<file path="src/rtl/thor2022_regsel_stage_pkg.sv">
// Thor2022_pkg: opcode/func enums, instruction formats and default SP constants
package Thor2022_pkg;
  typedef enum logic [6:0] {R2 = 7'd2, VM = 7'd82} opcode_t;
  typedef enum logic [4:0] {VMCNTPOP = 5'd0, VMFIRST = 5'd1, VMLAST = 5'd2} vm_func_t;
  typedef struct packed {
    logic [6:0] func;
    logic [5:0] Rc;
    logic [5:0] Rb;
    logic [5:0] Ra;
    logic [6:0] opcode;
  } r3_t;
  typedef struct packed {
    logic [4:0] func;
    logic [4:0] Rc;
    logic [4:0] Rb;
    logic [4:0] Ra;
    logic [4:0] Rt;
    logic [6:0] opcode;
  } r2_t;
  typedef union packed {
    r3_t r3;
    r2_t r2;
    logic [31:0] raw;
  } Instruction;
  localparam int SPREG = 31;
  localparam int SPBASE = 44;
endpackage

</file>
<file path="src/rtl/thor2022_regsel_stage_src_remap.sv">
// thor2022_src_remap: per-port source field select followed by banked stack pointer remap
module thor2022_src_remap
  import Thor2022_pkg::*;
#(
  parameter int PORT = 0,
  parameter int REGW = 6,
  parameter int SPREG = Thor2022_pkg::SPREG,
  parameter int SPBASE = Thor2022_pkg::SPBASE,
  parameter int NSPBANK = 4
) (
  input  Instruction        ir,
  input  logic [2:0]        sp_sel,
  output logic [REGW-1:0]   idx
);
  logic [REGW-1:0] f3, f2, vm, sel;
  logic vm_cnt, bank;
  always_comb begin
    f3 = PORT == 0 ? REGW'(ir.r3.Ra) : PORT == 1 ? REGW'(ir.r3.Rb) : PORT == 2 ? REGW'(ir.r3.Rc) : '0;
    f2 = PORT == 0 ? REGW'(ir.r2.Ra) : PORT == 1 ? REGW'(ir.r2.Rb) : PORT == 2 ? REGW'(ir.r2.Rc) : '0;
    vm = REGW'({3'b100, ir.raw[17:15]});
    vm_cnt = ir.r2.func == VMCNTPOP || ir.r2.func == VMFIRST || ir.r2.func == VMLAST;
    sel = ir.r3.opcode == R2 ? f3 : (ir.r3.opcode == VM && PORT == 1) ? (vm_cnt ? vm : '0) : f2;
    bank = sel == REGW'(SPREG) && sp_sel != 3'd0 && int'(sp_sel) <= NSPBANK;
    idx = bank ? REGW'(SPBASE + int'(sp_sel) - 1) : sel;
  end
endmodule

</file>
<file path="src/rtl/thor2022_regsel_stage.sv">
// thor2022_regsel_stage: source select/remap stage with optional busy scoreboard (THOR2022_REGSEL_SCOREBOARD_EN)
module thor2022_regsel_stage
  import Thor2022_pkg::*;
#(
  parameter int NPORTS = 3,
  parameter int REGW = 6,
  parameter int SPREG = Thor2022_pkg::SPREG,
  parameter int SPBASE = Thor2022_pkg::SPBASE,
  parameter int NSPBANK = 4
) (
  input  logic                         rst_i,
  input  logic                         clk_i,
  input  logic                         in_valid,
  output logic                         in_ready,
  input  Instruction                   ir,
  input  logic [2:0]                   sp_sel,
  input  logic                         flush,
  output logic                         out_valid,
  input  logic                         out_ready,
  output logic [NPORTS-1:0][REGW-1:0]  rs,
  output Instruction                   out_ir,
  output logic                         hazard,
  input  logic                         wr_set_v,
  input  logic [REGW-1:0]              wr_set_r,
  input  logic                         wr_clr_v,
  input  logic [REGW-1:0]              wr_clr_r
);
  logic full, fire, accept;
  logic [NPORTS-1:0][REGW-1:0] rs_d;
  for (genvar p = 0; p < NPORTS; p++) begin : g_port
    thor2022_src_remap #(
      .PORT(p), .REGW(REGW), .SPREG(SPREG), .SPBASE(SPBASE), .NSPBANK(NSPBANK)
    ) u_remap (
      .ir(ir), .sp_sel(sp_sel), .idx(rs_d[p])
    );
  end
  assign fire = out_valid & out_ready;
  assign in_ready = ~full | fire;
  assign accept = in_valid & in_ready & ~flush;
  always_ff @(posedge clk_i) begin
    if (rst_i) begin
      full <= 1'b0;
      rs <= '0;
      out_ir <= '0;
    end else begin
      full <= ~flush & (accept | (full & ~fire));
      if (accept) begin
        rs <= rs_d;
        out_ir <= ir;
      end
    end
  end
`ifdef THOR2022_REGSEL_SCOREBOARD_EN
  localparam int NREG = 2 ** REGW;
  logic [NREG-1:0] busy, set_m, clr_m;
  logic busy_hit;
  always_comb begin
    set_m = (wr_set_v && wr_set_r != '0) ? NREG'(1) << wr_set_r : '0;
    clr_m = wr_clr_v ? NREG'(1) << wr_clr_r : '0;
    busy_hit = 1'b0;
    for (int k = 0; k < NPORTS; k++) busy_hit = busy_hit | busy[rs[k]];
  end
  // set is applied after clear so a same-cycle set/clear leaves the register busy
  always_ff @(posedge clk_i) busy <= rst_i ? '0 : (busy & ~clr_m) | set_m;
  assign hazard = full & busy_hit;
  assign out_valid = full & ~busy_hit;
`else
  logic unused_wr;
  assign unused_wr = ^{wr_set_v, wr_set_r, wr_clr_v, wr_clr_r};
  assign hazard = 1'b0;
  assign out_valid = full;
`endif
endmodule

</file>
<file path="config.mk">
export PLATFORM = ihp-sg13g2
export DESIGN_NAME = thor2022_regsel_stage
export DESIGN_NICKNAME = d
export VERILOG_FILES = /design/src/rtl/thor2022_regsel_stage_pkg.sv /design/src/rtl/thor2022_regsel_stage_src_remap.sv /design/src/rtl/thor2022_regsel_stage.sv
export SDC_FILE = /design/constraint.sdc
export NUM_CORES = 1
export LEC_CHECK = 0
export BUFFER_PORTS_ARGS = -buffer_cell sg13g2_buf_2
export CORE_AREA = 20 20 125 128
export CTS_BUF_LIST = sg13g2_buf_8
export CTS_CLUSTER_SIZE = 5
export DETAILED_ROUTE_END_ITERATION = 8
export DIE_AREA = 0 0 145 148
export HOLD_SLACK_MARGIN = 0.15
export PLACE_DENSITY = 0.88
export SLEW_MARGIN = 20
export SYNTH_ARGS = -nofsm -noshare
export SYNTH_HDL_FRONTEND = slang
export SYNTH_HIERARCHICAL = 1
export SYNTH_SLANG_ARGS = --single-unit
</file>
<file path="constraint.sdc">
create_clock -name clk_i -period 2.5 [get_ports clk_i]
set_clock_uncertainty 0.05 [all_clocks]
set_input_delay 0.25 -clock clk_i [delete_from_list [all_inputs] [get_ports clk_i]]
set_output_delay 0.25 -clock clk_i [all_outputs]
set_load 0.02 [all_outputs]
</file>
==> results of run 1 <==
-- worst register-to-register path, stage by stage (launching register included) --
cell and delay, ns:
dfrbpq_1 0.18, nor2b_2 0.09, nor3_2 0.27, buf_2 0.23, buf_1 0.23, mux2_1 0.21
-- layout make-up --
cell class,count,area [µm²]
inverters,11,59.9
flip-flops and latches,51,2500
repair buffers,122,1050
clock inverters,5,27.2
multi-input cells,271,3080
fillers,551,3370
tie cells,52,377
clock buffers,9,212
-- layer usage --
layer   share of wire [%]  routed length, µm
Metal5                  0                  0
Metal4                3.6                457
Metal3                 39               4890
Metal2                 58               7350
-- sequential cells by signal, summed over array words and instances (netlist names) --
register / flops
rs: 18
out_valid: 1
out_ir: 32
-- cells by family (layout without fill, tap and decap cells) --
| group | after synthesis | after routing | share of synthesized area (%) |
|---|---|---|---|
| XOR/XNOR | 5 | 5 | 1.23 |
| AND/OR/NAND/NOR | 182 | 182 | 29.1 |
| other | 2 | 52 | 0.245 |
| AO/OA/AOI/OAI | 30 | 30 | 5.21 |
| buffers and inverters | 31 | 147 | 5.51 |
| flip-flops | 51 | 51 | 42.2 |
| multiplexers | 54 | 54 | 16.5 |
-- final timing paths --
kind / end / cells past startpoint / start
max reg2reg: out_ir[20] / 5 / out_valid
min: out_valid / 2 / flush
min reg2reg: rs[4] / 2 / rs[4]
max: rs[10] / 10 / ir[6]
-- power by group through the flow --
stage / Clock [µW] / Combinational [µW] / Sequential (µW)
finish: 477 / 255 / 1160
global route: 519 / 276 / 1170
CTS: 490 / 255 / 1160
detailed placement: 0 / 253 / 1170
global placement: 0 / 246 / 1170
floorplan: 0 / 144 / 1190
-- stage by stage --
| stage | total power, µW | std cells |
|---|---|---|
| floorplan | 1340 | 405 |
| global placement | 1420 | 507 |
| detailed placement | 1430 | 507 |
| CTS | 1910 | 521 |
| global route | 1960 | 521 |
| finish | 1900 | 521 |
-- cell usage in the layout (no fill, tap or decap) --
| cell type | count |
|---|---|
| nor2b_1 | 105 |
| buf_2 | 92 |
| mux2_1 | 54 |
| dfrbpq_1 | 51 |
| tiehi | 51 |
| buf_1 | 30 |
| inv_1 | 16 |
| nand2_1 | 13 |
| o21ai_1 | 13 |
| nor2_1 | 12 |
| and2_1 | 10 |
| buf_8 | 9 |
| nand4_1 | 8 |
| nand3_1 | 8 |
| a21oi_1 | 8 |
| nor3_2 | 4 |
| nor3_1 | 4 |
| a221oi_1 | 4 |
| and3_1 | 3 |
| and4_1 | 3 |
| xnor2_1 | 3 |
| a21o_1 | 3 |
| nor2b_2 | 2 |
| nor4_2 | 2 |
| xor2_1 | 2 |
| nor2_2 | 2 |
| nand2b_1 | 2 |
| a22oi_1 | 2 |
| tielo | 1 |
| or3_1 | 1 |
| and3_2 | 1 |
| nor4_1 | 1 |
| or2_1 | 1 |
==> results.md, run 1 <==
* Gr usage total at 8.14%
* Main synth FF type: dfrbpq_1
* Clock transition at path regs at 0.03 ns
* Cell Area, Placed at 7070 µm²
* Switching pwr at 349 µW
* Core Footprint at 10700 µm²
* Drt first-iter violations at 207
* DRT Pass-1 Iters at 4
* Peak supply drop at 3950 µV
* H-tree depth at 3
* Largest cells by area after synthesis: dfrbpq_1, mux2_1, nor2b_1
* Detailed Route WL at 12700 µm
* Dpl ws at 0.731 ns
* Initial core utilization at 55.5%
* CP max stage delay at 0.28 ns
* Post_cts resized at 0
* Tap Cells at 0
* Avg Cell Area, Syn at 16.7 µm²
* Worst path slowest cell: a221oi_1
* Post-CTS Hold Fix Bufs at 0
* Worst endpoint required time at 2.51 ns
* Global routing's busiest layer: Metal2
* Leak pwr at 0.247 µW
* # port buffers at 91
* Min Tclk post-route at 1.62 ns
* Status: finished clean
* Most frequent cells after synthesis: nor2b_1, mux2_1, dfrbpq_1
* Top delay family on crit path: simple AND/OR/NAND/NOR gates
* Final period util at 64.6%
* Worst-skew pair later-pin latency at 0.18 ns
* Routability cong. at 0.522
* Max-Cap Viols at 0
* Fin area at 7310 µm²
* CTS Buf Count at 9
* Metal4 Use GR at 0.0878%
* Grt Metal3 use at 10.9%
* Slew margin rel. at 83.5%
* Yosys warns at 6
* Yosys top cell area share at 42.2%
* Mapped Cells at 355
* PD cells at 259 nW/µm²
* Post-CTS Setup Bufs at 0
* Clk network pwr share at 25.2%
* Slew Limit Fails at 0
* CTS tree: done
* Util after Layout at 68.5%
* Grt total ovfl at 0
* Max frequency at 0.619 GHz
* Synthesized area at 5920 µm²
* Fin nets at 572
* Residual DRC at 0
* Vias in the first global route at 2959
* Crit start category: input pin
* Routed WL per cell at 24.4 µm
* # IOs at 107
* Yosys reg bits at 51
* CP Cell Sequence: buf_2 > buf_1 > nand2b_1 > nand3_1 > a221oi_1 > nor4_2 > and3_2 > a21oi_1 > nor2b_1 > mux2_1
* Vias per std cell at 5.47
* Largest area contributor in the netlist: dfrbpq_1
* Sequential share of the synthesized area at 42.2%
* Die W at 145 µm
* Most frequent cell after synthesis: nor2b_1
* Die height at 148 µm
* Post-DRT Antenna Nets at 0
* CP bufs+invs at 2
* Crit Path Class: input pin to register
* Ant diodes at 0
* Post-route setup slack at 0.884 ns
* Hold slack at 0.164 ns
* Largest net degree at the start of global routing at 9
* Min-Delay Path Class: input pin to register
* CTS max path bufs at 2
* Seq pwr share at 61.4%
* Worst-margin pin slew at 0.413 ns
* Area growth syn-to-layout at 23.4%
* Setup_tns at 0 ns
* Switch share at 18.4%
* R2R Setup Slk at 1.12 ns
* Max-fanout violation count at 0
* Core Rows at 27
* Detailed-route via count at 2849
* Internal at 1550 µW
* Unique masters post-synth at 33
* Detailed placement HPWL at 10400 µm
* Clock Sinks at 51
* Metal2 global-route usage at 23.3%
* Fin. Hold Viols at 0
* Unrepaired setup endpoints after global routing: no
* CTS root buf: buf_8
* CP Data Arrival Time at 1.62 ns
* Comb pwr share at 13.5%
* Final setup fails at 0
* Die area at 21500 µm²
* Crit path max fanout at 7
* First-pass GRT wire length at 19500 µm
* Share of layout cells above drive strength 1 at 21.5%
* CP endpoint kind: register
* Number of antenna violations at the first check in global routing at 0
(Power assumes the default switching activity.)
==> run 2: changes to the inputs <==
==> constraint.sdc (replaced) <==
create_clock -name clk_i -period 1.61 [get_ports clk_i]
set_clock_uncertainty 0.05 [all_clocks]
set_input_delay 0.161 -clock clk_i [delete_from_list [all_inputs] [get_ports clk_i]]
set_output_delay 0.161 -clock clk_i [all_outputs]
set_load 0.02 [all_outputs]
==> run 2 against run 1 <==
  * Sequential share of layout area fell by 0.49 points
  * Final area rose by 1.5%
  * Flip-flop and latch count unchanged
  * Power rose by 56%
  * Cell count is 2.3% higher
  * Via count is 0.28% lower
  * Critical path type unchanged
  * Largest cell class unchanged
==> results.md, run 2 (synthesized netlist as in run 1, its figures left out) <==
* Status: finished clean (unchanged)
* Die area at 21500 µm² (unchanged)
* Clock transition at path regs at 0.03 ns (about the same)
* Top reg by flops: out_ir (unchanged)
* Max-fanout violation count at 0 (unchanged)
* Max FFs per register at 32 (unchanged)
* Gr usage total at 7.89% (was 8.14%)
* Die W at 145 µm (unchanged)
* Share of layout cells above drive strength 1 at 21.2% (was 21.5%)
* Min-Delay Path Class: input pin to register (unchanged)
* Clk network pwr share at 25.3% (was 25.2%)
* Fin nets at 584 (was 572)
* Max-Cap Viols at 0 (unchanged)
* Crit Path Class: input pin to register (unchanged)
* Core Footprint at 10700 µm² (unchanged)
* Detailed Route WL at 12200 µm (was 12700 µm)
* Switch share at 18.4% (about the same)
* Most frequent cells in the layout: nor2b_1, buf_2, mux2_1 (unchanged)
* Util after Layout at 69.5% (was 68.5%)
* Post_cts resized at 0 (unchanged)
* Min Tclk post-route at 1.38 ns
* Final setup fails at 0 (unchanged)
* DRT Pass-1 Iters at 4 (unchanged)
* Ant diodes at 0 (unchanged)
* Seq pwr share at 61.2% (was 61.4%)
* Post-DRT Antenna Nets at 0 (unchanged)
* Number of fill cells at 537 (was 551)
* Pwr Total at 2950 µW (was 1900 µW)
* Commonest non-fill, non-tap cell in the layout: nor2b_1 (unchanged)
* Core Rows at 27 (unchanged)
* Worst-skew pair later-pin latency at 0.17 ns (was 0.18 ns)
* Vias in the first global route at 2932 (was 2959)
* Clock Sinks at 51 (unchanged)
* Slew Limit Fails at 0 (unchanged)
* Max frequency at 0.726 GHz
* CTS max path bufs at 2 (unchanged)
* Vias per std cell at 5.33 (was 5.47)
* # port buffers at 91 (unchanged)
* # IOs at 107 (unchanged)
* Comb pwr share at 13.6% (was 13.5%)
* Peak supply drop at 11600 µV (was 3950 µV)
* Post-route setup slack at 0.232 ns (was 0.884 ns)
* Unrepaired setup endpoints after global routing: no (unchanged)
* Detailed placement HPWL at 9980 µm (was 10400 µm)
* Internal at 2410 µW (was 1550 µW)
* Tap Cells at 0 (unchanged)
* Final period util at 85.6%
* Setup_tns at 0 ns (unchanged)
* Crit start category: input pin (unchanged)
* Detailed-route via count at 2841 (was 2849)
* CP endpoint kind: register (unchanged)
* Leak pwr at 0.243 µW (was 0.247 µW)
* PD cells at 398 nW/µm² (was 259 nW/µm²)
* CP Data Arrival Time at 1.39 ns (was 1.62 ns)
* Number of antenna violations at the first check in global routing at 0 (unchanged)
* Grt total ovfl at 0 (unchanged)
* H-tree depth at 3 (unchanged)
* Crit path max fanout at 8 (was 7)
* First-pass GRT wire length at 19100 µm (was 19500 µm)
* Drt first-iter violations at 210 (was 207)
* CTS tree: done (unchanged)
* Final std cells w/o fill at 533 (was 521)
* Routability cong. at 0.521 (was 0.522)
* Post-CTS Hold Fix Bufs at 2 (was 0)
* CTS root buf: buf_8 (unchanged)
* Largest net degree at the start of global routing at 9 (unchanged)
* CTS Buf Count at 9 (unchanged)
* Initial core utilization at 55.5% (unchanged)
* Area growth syn-to-layout at 25.2% (was 23.4%)
* Post-CTS Setup Bufs at 0 (unchanged)
* Residual DRC at 0 (unchanged)
* Cells after DPL at 517 (was 507)
* Slew margin rel. at 88.9% (was 83.5%)
* Worst-margin pin slew at 0.278 ns (was 0.413 ns)
* Switching pwr at 543 µW (was 349 µW)
* Worst endpoint required time at 1.62 ns (was 2.51 ns)
* Die height at 148 µm (unchanged)
* Fin. Hold Viols at 0 (unchanged)
* Routed WL per cell at 22.9 µm (was 24.4 µm)
* Dpl ws at 0.113 ns (was 0.731 ns)
run 2: cell count changes in the layout (fill, tap and decap cells not counted), sizes merged:
cell,change
dlygate4sd3,+2
buf,+10
run 2: worst paths after layout:
kind / slack [ns] / cells after the start / startpoint / to
worst max-delay path: 0.23 / 6 / flush / rs[12]
worst min-delay path: 0.20 / 3 / ir[28] / out_ir[28]
worst max register to register: 0.41 / 5 / out_valid / rs[12]
worst min register to register: 0.33 / 2 / out_ir[23] / out_ir[23]
run 2: worst max-delay path, stage by stage:
cell	delay, ns
dlygate4sd3_1	0.36
buf_2	0.08
nor3_2	0.22
buf_2	0.20
buf_1	0.17
mux2_1	0.19
run 2: cell type report:
type                       instances  area (µm²)  share of cell area [%]
timing repair buffer             134        1160                    15.6
sequential                        51        2500                    33.7
clock inverter                     5        27.2                   0.367
inverter                          11        59.9                   0.807
multi-input combinational        271        3080                    41.6
clock buffer                       9         212                    2.86
tie                               52         377                    5.09
run 2: power groups by stage:
stage / Clock, µW / Combinational (µW) / Sequential [µW]
final: 745 / 401 / 1800
after global routing: 806 / 436 / 1810
after global placement: 0 / 387 / 1820
after CTS: 760 / 401 / 1810
after floorplan: 0 / 224 / 1850
after detailed placement: 0 / 396 / 1820
run 2: through the flow:
stage               instance area, µm²  hold slack (ns)
floorplan                         6290            0.170
detailed placement                7150            0.252
finish                            7420            0.204
CTS                               7420            0.194
global route                      7420            0.202
global placement                  7150            0.245
run 2: routing by layer:
layer	wire length, µm	vias up	global-route usage [%]	share of wire [%]
Metal4	311	0	0	2.5
Metal1	-	1541	-	-
Metal2	7080	1235	22.2	58
Metal5	0	-	0	0
Metal3	4810	65	10.9	39
==> run 3: changes to the inputs <==
--- a/config.mk
+++ b/config.mk
@@ -6,13 +6,13 @@
 export NUM_CORES = 1
 export LEC_CHECK = 0
 export BUFFER_PORTS_ARGS = -buffer_cell sg13g2_buf_2
-export CORE_AREA = 20 20 125 128
+export CORE_AREA = 20 20 131 134
 export CTS_BUF_LIST = sg13g2_buf_8
 export CTS_CLUSTER_SIZE = 5
 export DETAILED_ROUTE_END_ITERATION = 8
-export DIE_AREA = 0 0 145 148
+export DIE_AREA = 0 0 151 154
 export HOLD_SLACK_MARGIN = 0.15
-export PLACE_DENSITY = 0.88
+export PLACE_DENSITY = 0.84
 export SLEW_MARGIN = 20
 export SYNTH_ARGS = -nofsm -noshare
 export SYNTH_HDL_FRONTEND = slang
==> constraint.sdc (replaced) <==
create_clock -name clk_i -period 1.21 [get_ports clk_i]
set_clock_uncertainty 0.05 [all_clocks]
set_input_delay 0.121 -clock clk_i [delete_from_list [all_inputs] [get_ports clk_i]]
set_output_delay 0.121 -clock clk_i [all_outputs]
set_load 0.02 [all_outputs]
==> run 3 against run 2 <==
  * The run now ends with negative setup slack unresolved
  * Setup slack worse by 0.29 ns
  * Flip-flop and latch count stayed put
  * Die area increased by 8.4%
  * Count of clock-buffer cells in the layout unchanged
  * Worst hold slack worse by 0.024 ns
  * Non-clock buffer count rose by 36
  * Core utilization fell by 5.1 points
  * Cell count grew 6.8%
  * Critical path depth up 4
  * Critical endpoint is now rs[6]
  * Largest cell class unchanged
==> results.md, run 3 (synthesized netlist as in run 1, its figures left out) <==
* Status: finished with violations (was finished clean)
* Failing checks: negative setup slack
* Clock Sinks at 51 (unchanged)
* Clk network pwr share at 24.9% (was 25.3%)
* Leak pwr at 0.313 µW (was 0.243 µW)
* Worst endpoint required time at 1.22 ns (was 1.62 ns)
* Slew Limit Fails at 0 (unchanged)
* Slew margin rel. at 90.6% (was 88.9%)
* First-pass GRT wire length at 20600 µm (was 19100 µm)
* Final setup fails at 4 (was 0)
* Worst-margin pin slew at 0.237 ns (was 0.278 ns)
* Seq pwr share at 60.5% (was 61.2%)
* Comb pwr share at 14.6% (was 13.6%)
* Post-DRT Antenna Nets at 0 (unchanged)
* Routed WL per cell at 23.5 µm (was 22.9 µm)
* Max-Cap Viols at 0 (unchanged)
* Register Area at 2500 µm² (unchanged)
* CP endpoint kind: register (unchanged)
* Detailed Route WL at 13400 µm (was 12200 µm)
* CP Data Arrival Time at 1.28 ns (was 1.39 ns)
* Hold Crit Depth at 3 (unchanged)
* Core Footprint at 12100 µm² (was 10700 µm²)
* CTS max path bufs at 2 (unchanged)
* Detailed-route via count at 3012 (was 2841)
* Residual DRC at 0 (unchanged)
* Detailed placement HPWL at 11000 µm (was 9980 µm)
* Peak supply drop at 8970 µV (was 11600 µV)
* PD cells at 509 nW/µm² (was 398 nW/µm²)
* CTS tree: done (unchanged)
* Min-Delay Path Class: input pin to register (unchanged)
* Max frequency at 0.787 GHz
* Clock transition at path regs at 0.03 ns (about the same)
* Crit Path Class: input pin to register (unchanged)
* CTS Buf Count at 9 (unchanged)
* Post-route setup slack at -0.0608 ns (was 0.232 ns)
* Final std cells w/o fill at 569 (was 533)
* CTS root buf: buf_8 (unchanged)
* Die height at 154 µm (was 148 µm)
* Die W at 151 µm (was 145 µm)
* Cell Area, Placed at 7430 µm² (was 7150 µm²)
* Ant diodes at 0 (unchanged)
* Internal at 3230 µW (was 2410 µW)
* Switching pwr at 736 µW (was 543 µW)
* Number of antenna violations at the first check in global routing at 0 (unchanged)
* Multi-input gate area at 3100 µm² (was 3080 µm²)
* # IOs at 107 (unchanged)
* Fin nets at 620 (was 584)
* H-tree depth at 3 (unchanged)
* R2R depth at 5 (unchanged)
* Fin area at 7790 µm² (was 7420 µm²)
* Routability cong. at 0.528 (was 0.521)
* Max FFs per register at 32 (unchanged)
* Unrepaired setup endpoints after global routing: yes (was no)
* Area growth syn-to-layout at 31.6% (was 25.2%)
* Core Rows at 29 (was 27)
* Share of layout cells above drive strength 1 at 23.0% (was 21.2%)
* Setup_tns at -0.196 ns (was 0 ns)
* Die area at 23300 µm² (was 21500 µm²)
* Min Tclk post-route at 1.27 ns
* Initial core utilization at 48.9% (was 55.5%)
* Cells after DPL at 550 (was 517)
* Most frequent cells in the layout: nor2b_1, buf_2, buf_1 (was nor2b_1, buf_2, mux2_1)
* Fin. Hold Viols at 0 (unchanged)
* Worst-skew pair later-pin latency at 0.17 ns (about the same)
* Vias in the first global route at 3126 (was 2932)
* Crit start category: input pin (unchanged)
* Switch share at 18.5% (was 18.4%)
* Grt total ovfl at 0 (unchanged)
* Gr usage total at 7.80% (was 7.89%)
* DRT Pass-1 Iters at 4 (unchanged)
* Drt first-iter violations at 152 (was 210)
* Crit path max fanout at 4 (was 8)
* Final period util at 105%
* # port buffers at 91 (unchanged)
* Largest net degree at the start of global routing at 9 (unchanged)
* Max-fanout violation count at 0 (unchanged)
* Number of fill cells at 644 (was 537)
* Vias per std cell at 5.29 (was 5.33)
* Top reg by flops: out_ir (unchanged)
* Tap Cells at 0 (unchanged)
==> run 3: final timing paths <==
kind	from	endpoint	slack, ns
setup / recovery	ir[2]	rs[6]	-0.06
hold / removal	ir[26]	out_ir[26]	0.18
hold reg to reg	out_ir[8]	out_ir[8]	0.33
setup reg to reg	out_valid	out_ir[10]	0.11
==> run 3: metal layers <==
layer | track usage [%] | up-vias | wire (µm)
Metal5 | 0 | - | 0
Metal4 | 0 | 0 | 339
Metal3 | 11.6 | 71 | 5360
Metal2 | 20.5 | 1335 | 7680
Metal1 | - | 1606 | -
==> run 3: area by class of cell <==
cell class / instances / share of cell area [%]
Sequential cell: 51 / 32.1
Multi-Input combinational cell: 271 / 39.8
Clock buffer: 9 / 2.72
Timing Repair Buffer: 170 / 19.4
Inverter: 11 / 0.769
Clock inverter: 5 / 0.349
Tie cell: 52 / 4.84
==> run 3: timing repair <==
action | CTS | global route
gates resized for setup | 4 | 5
hold buffers | 2 | 0
setup buffers | 3 | 0
pin swaps | 3 | 2
endpoints found under the hold margin | 1 | 0
setup endpoints to repair | 3 | 6
==> run 3: power groups by stage <==
| stage | clock network (µW) | registers, µW | logic, µW |
|---|---|---|---|
| final | 987 | 2400 | 580 |
| after global routing | 1090 | 2410 | 626 |
| after CTS | 1020 | 2400 | 571 |
| after detailed placement | 0 | 2420 | 558 |
| after global placement | 0 | 2420 | 542 |
| after floorplan | 0 | 2460 | 298 |
==> run 3: critical path: stages <==
cell and delay, ns:
buf_16 0.06, nor3_2 0.11, buf_2 0.10, nand3_1 0.10, a221oi_1 0.26, nor4_2 0.10
and3_2 0.13, a21oi_1 0.09, nor2b_2 0.12, mux2_1 0.10
==> run 3: metrics by stage <==
| step | util [%] | total power, µW | hold WS (ns) | worst slack [ns] |
|---|---|---|---|---|
| 6_report | 64.4 | 3970 | 0.180 | -0.0608 |
| 5_1_grt | 64.4 | 4120 | 0.167 | -0.110 |
| 4_1_cts | 64.0 | 3990 | 0.170 | 0.00169 |
| 3_5_place_dp | 61.4 | 2980 | 0.211 | -0.237 |
| 3_3_place_gp | 61.4 | 2960 | 0.208 | -0.147 |
| 2_1_floorplan | - | 2760 | 0.130 | -0.0343 |
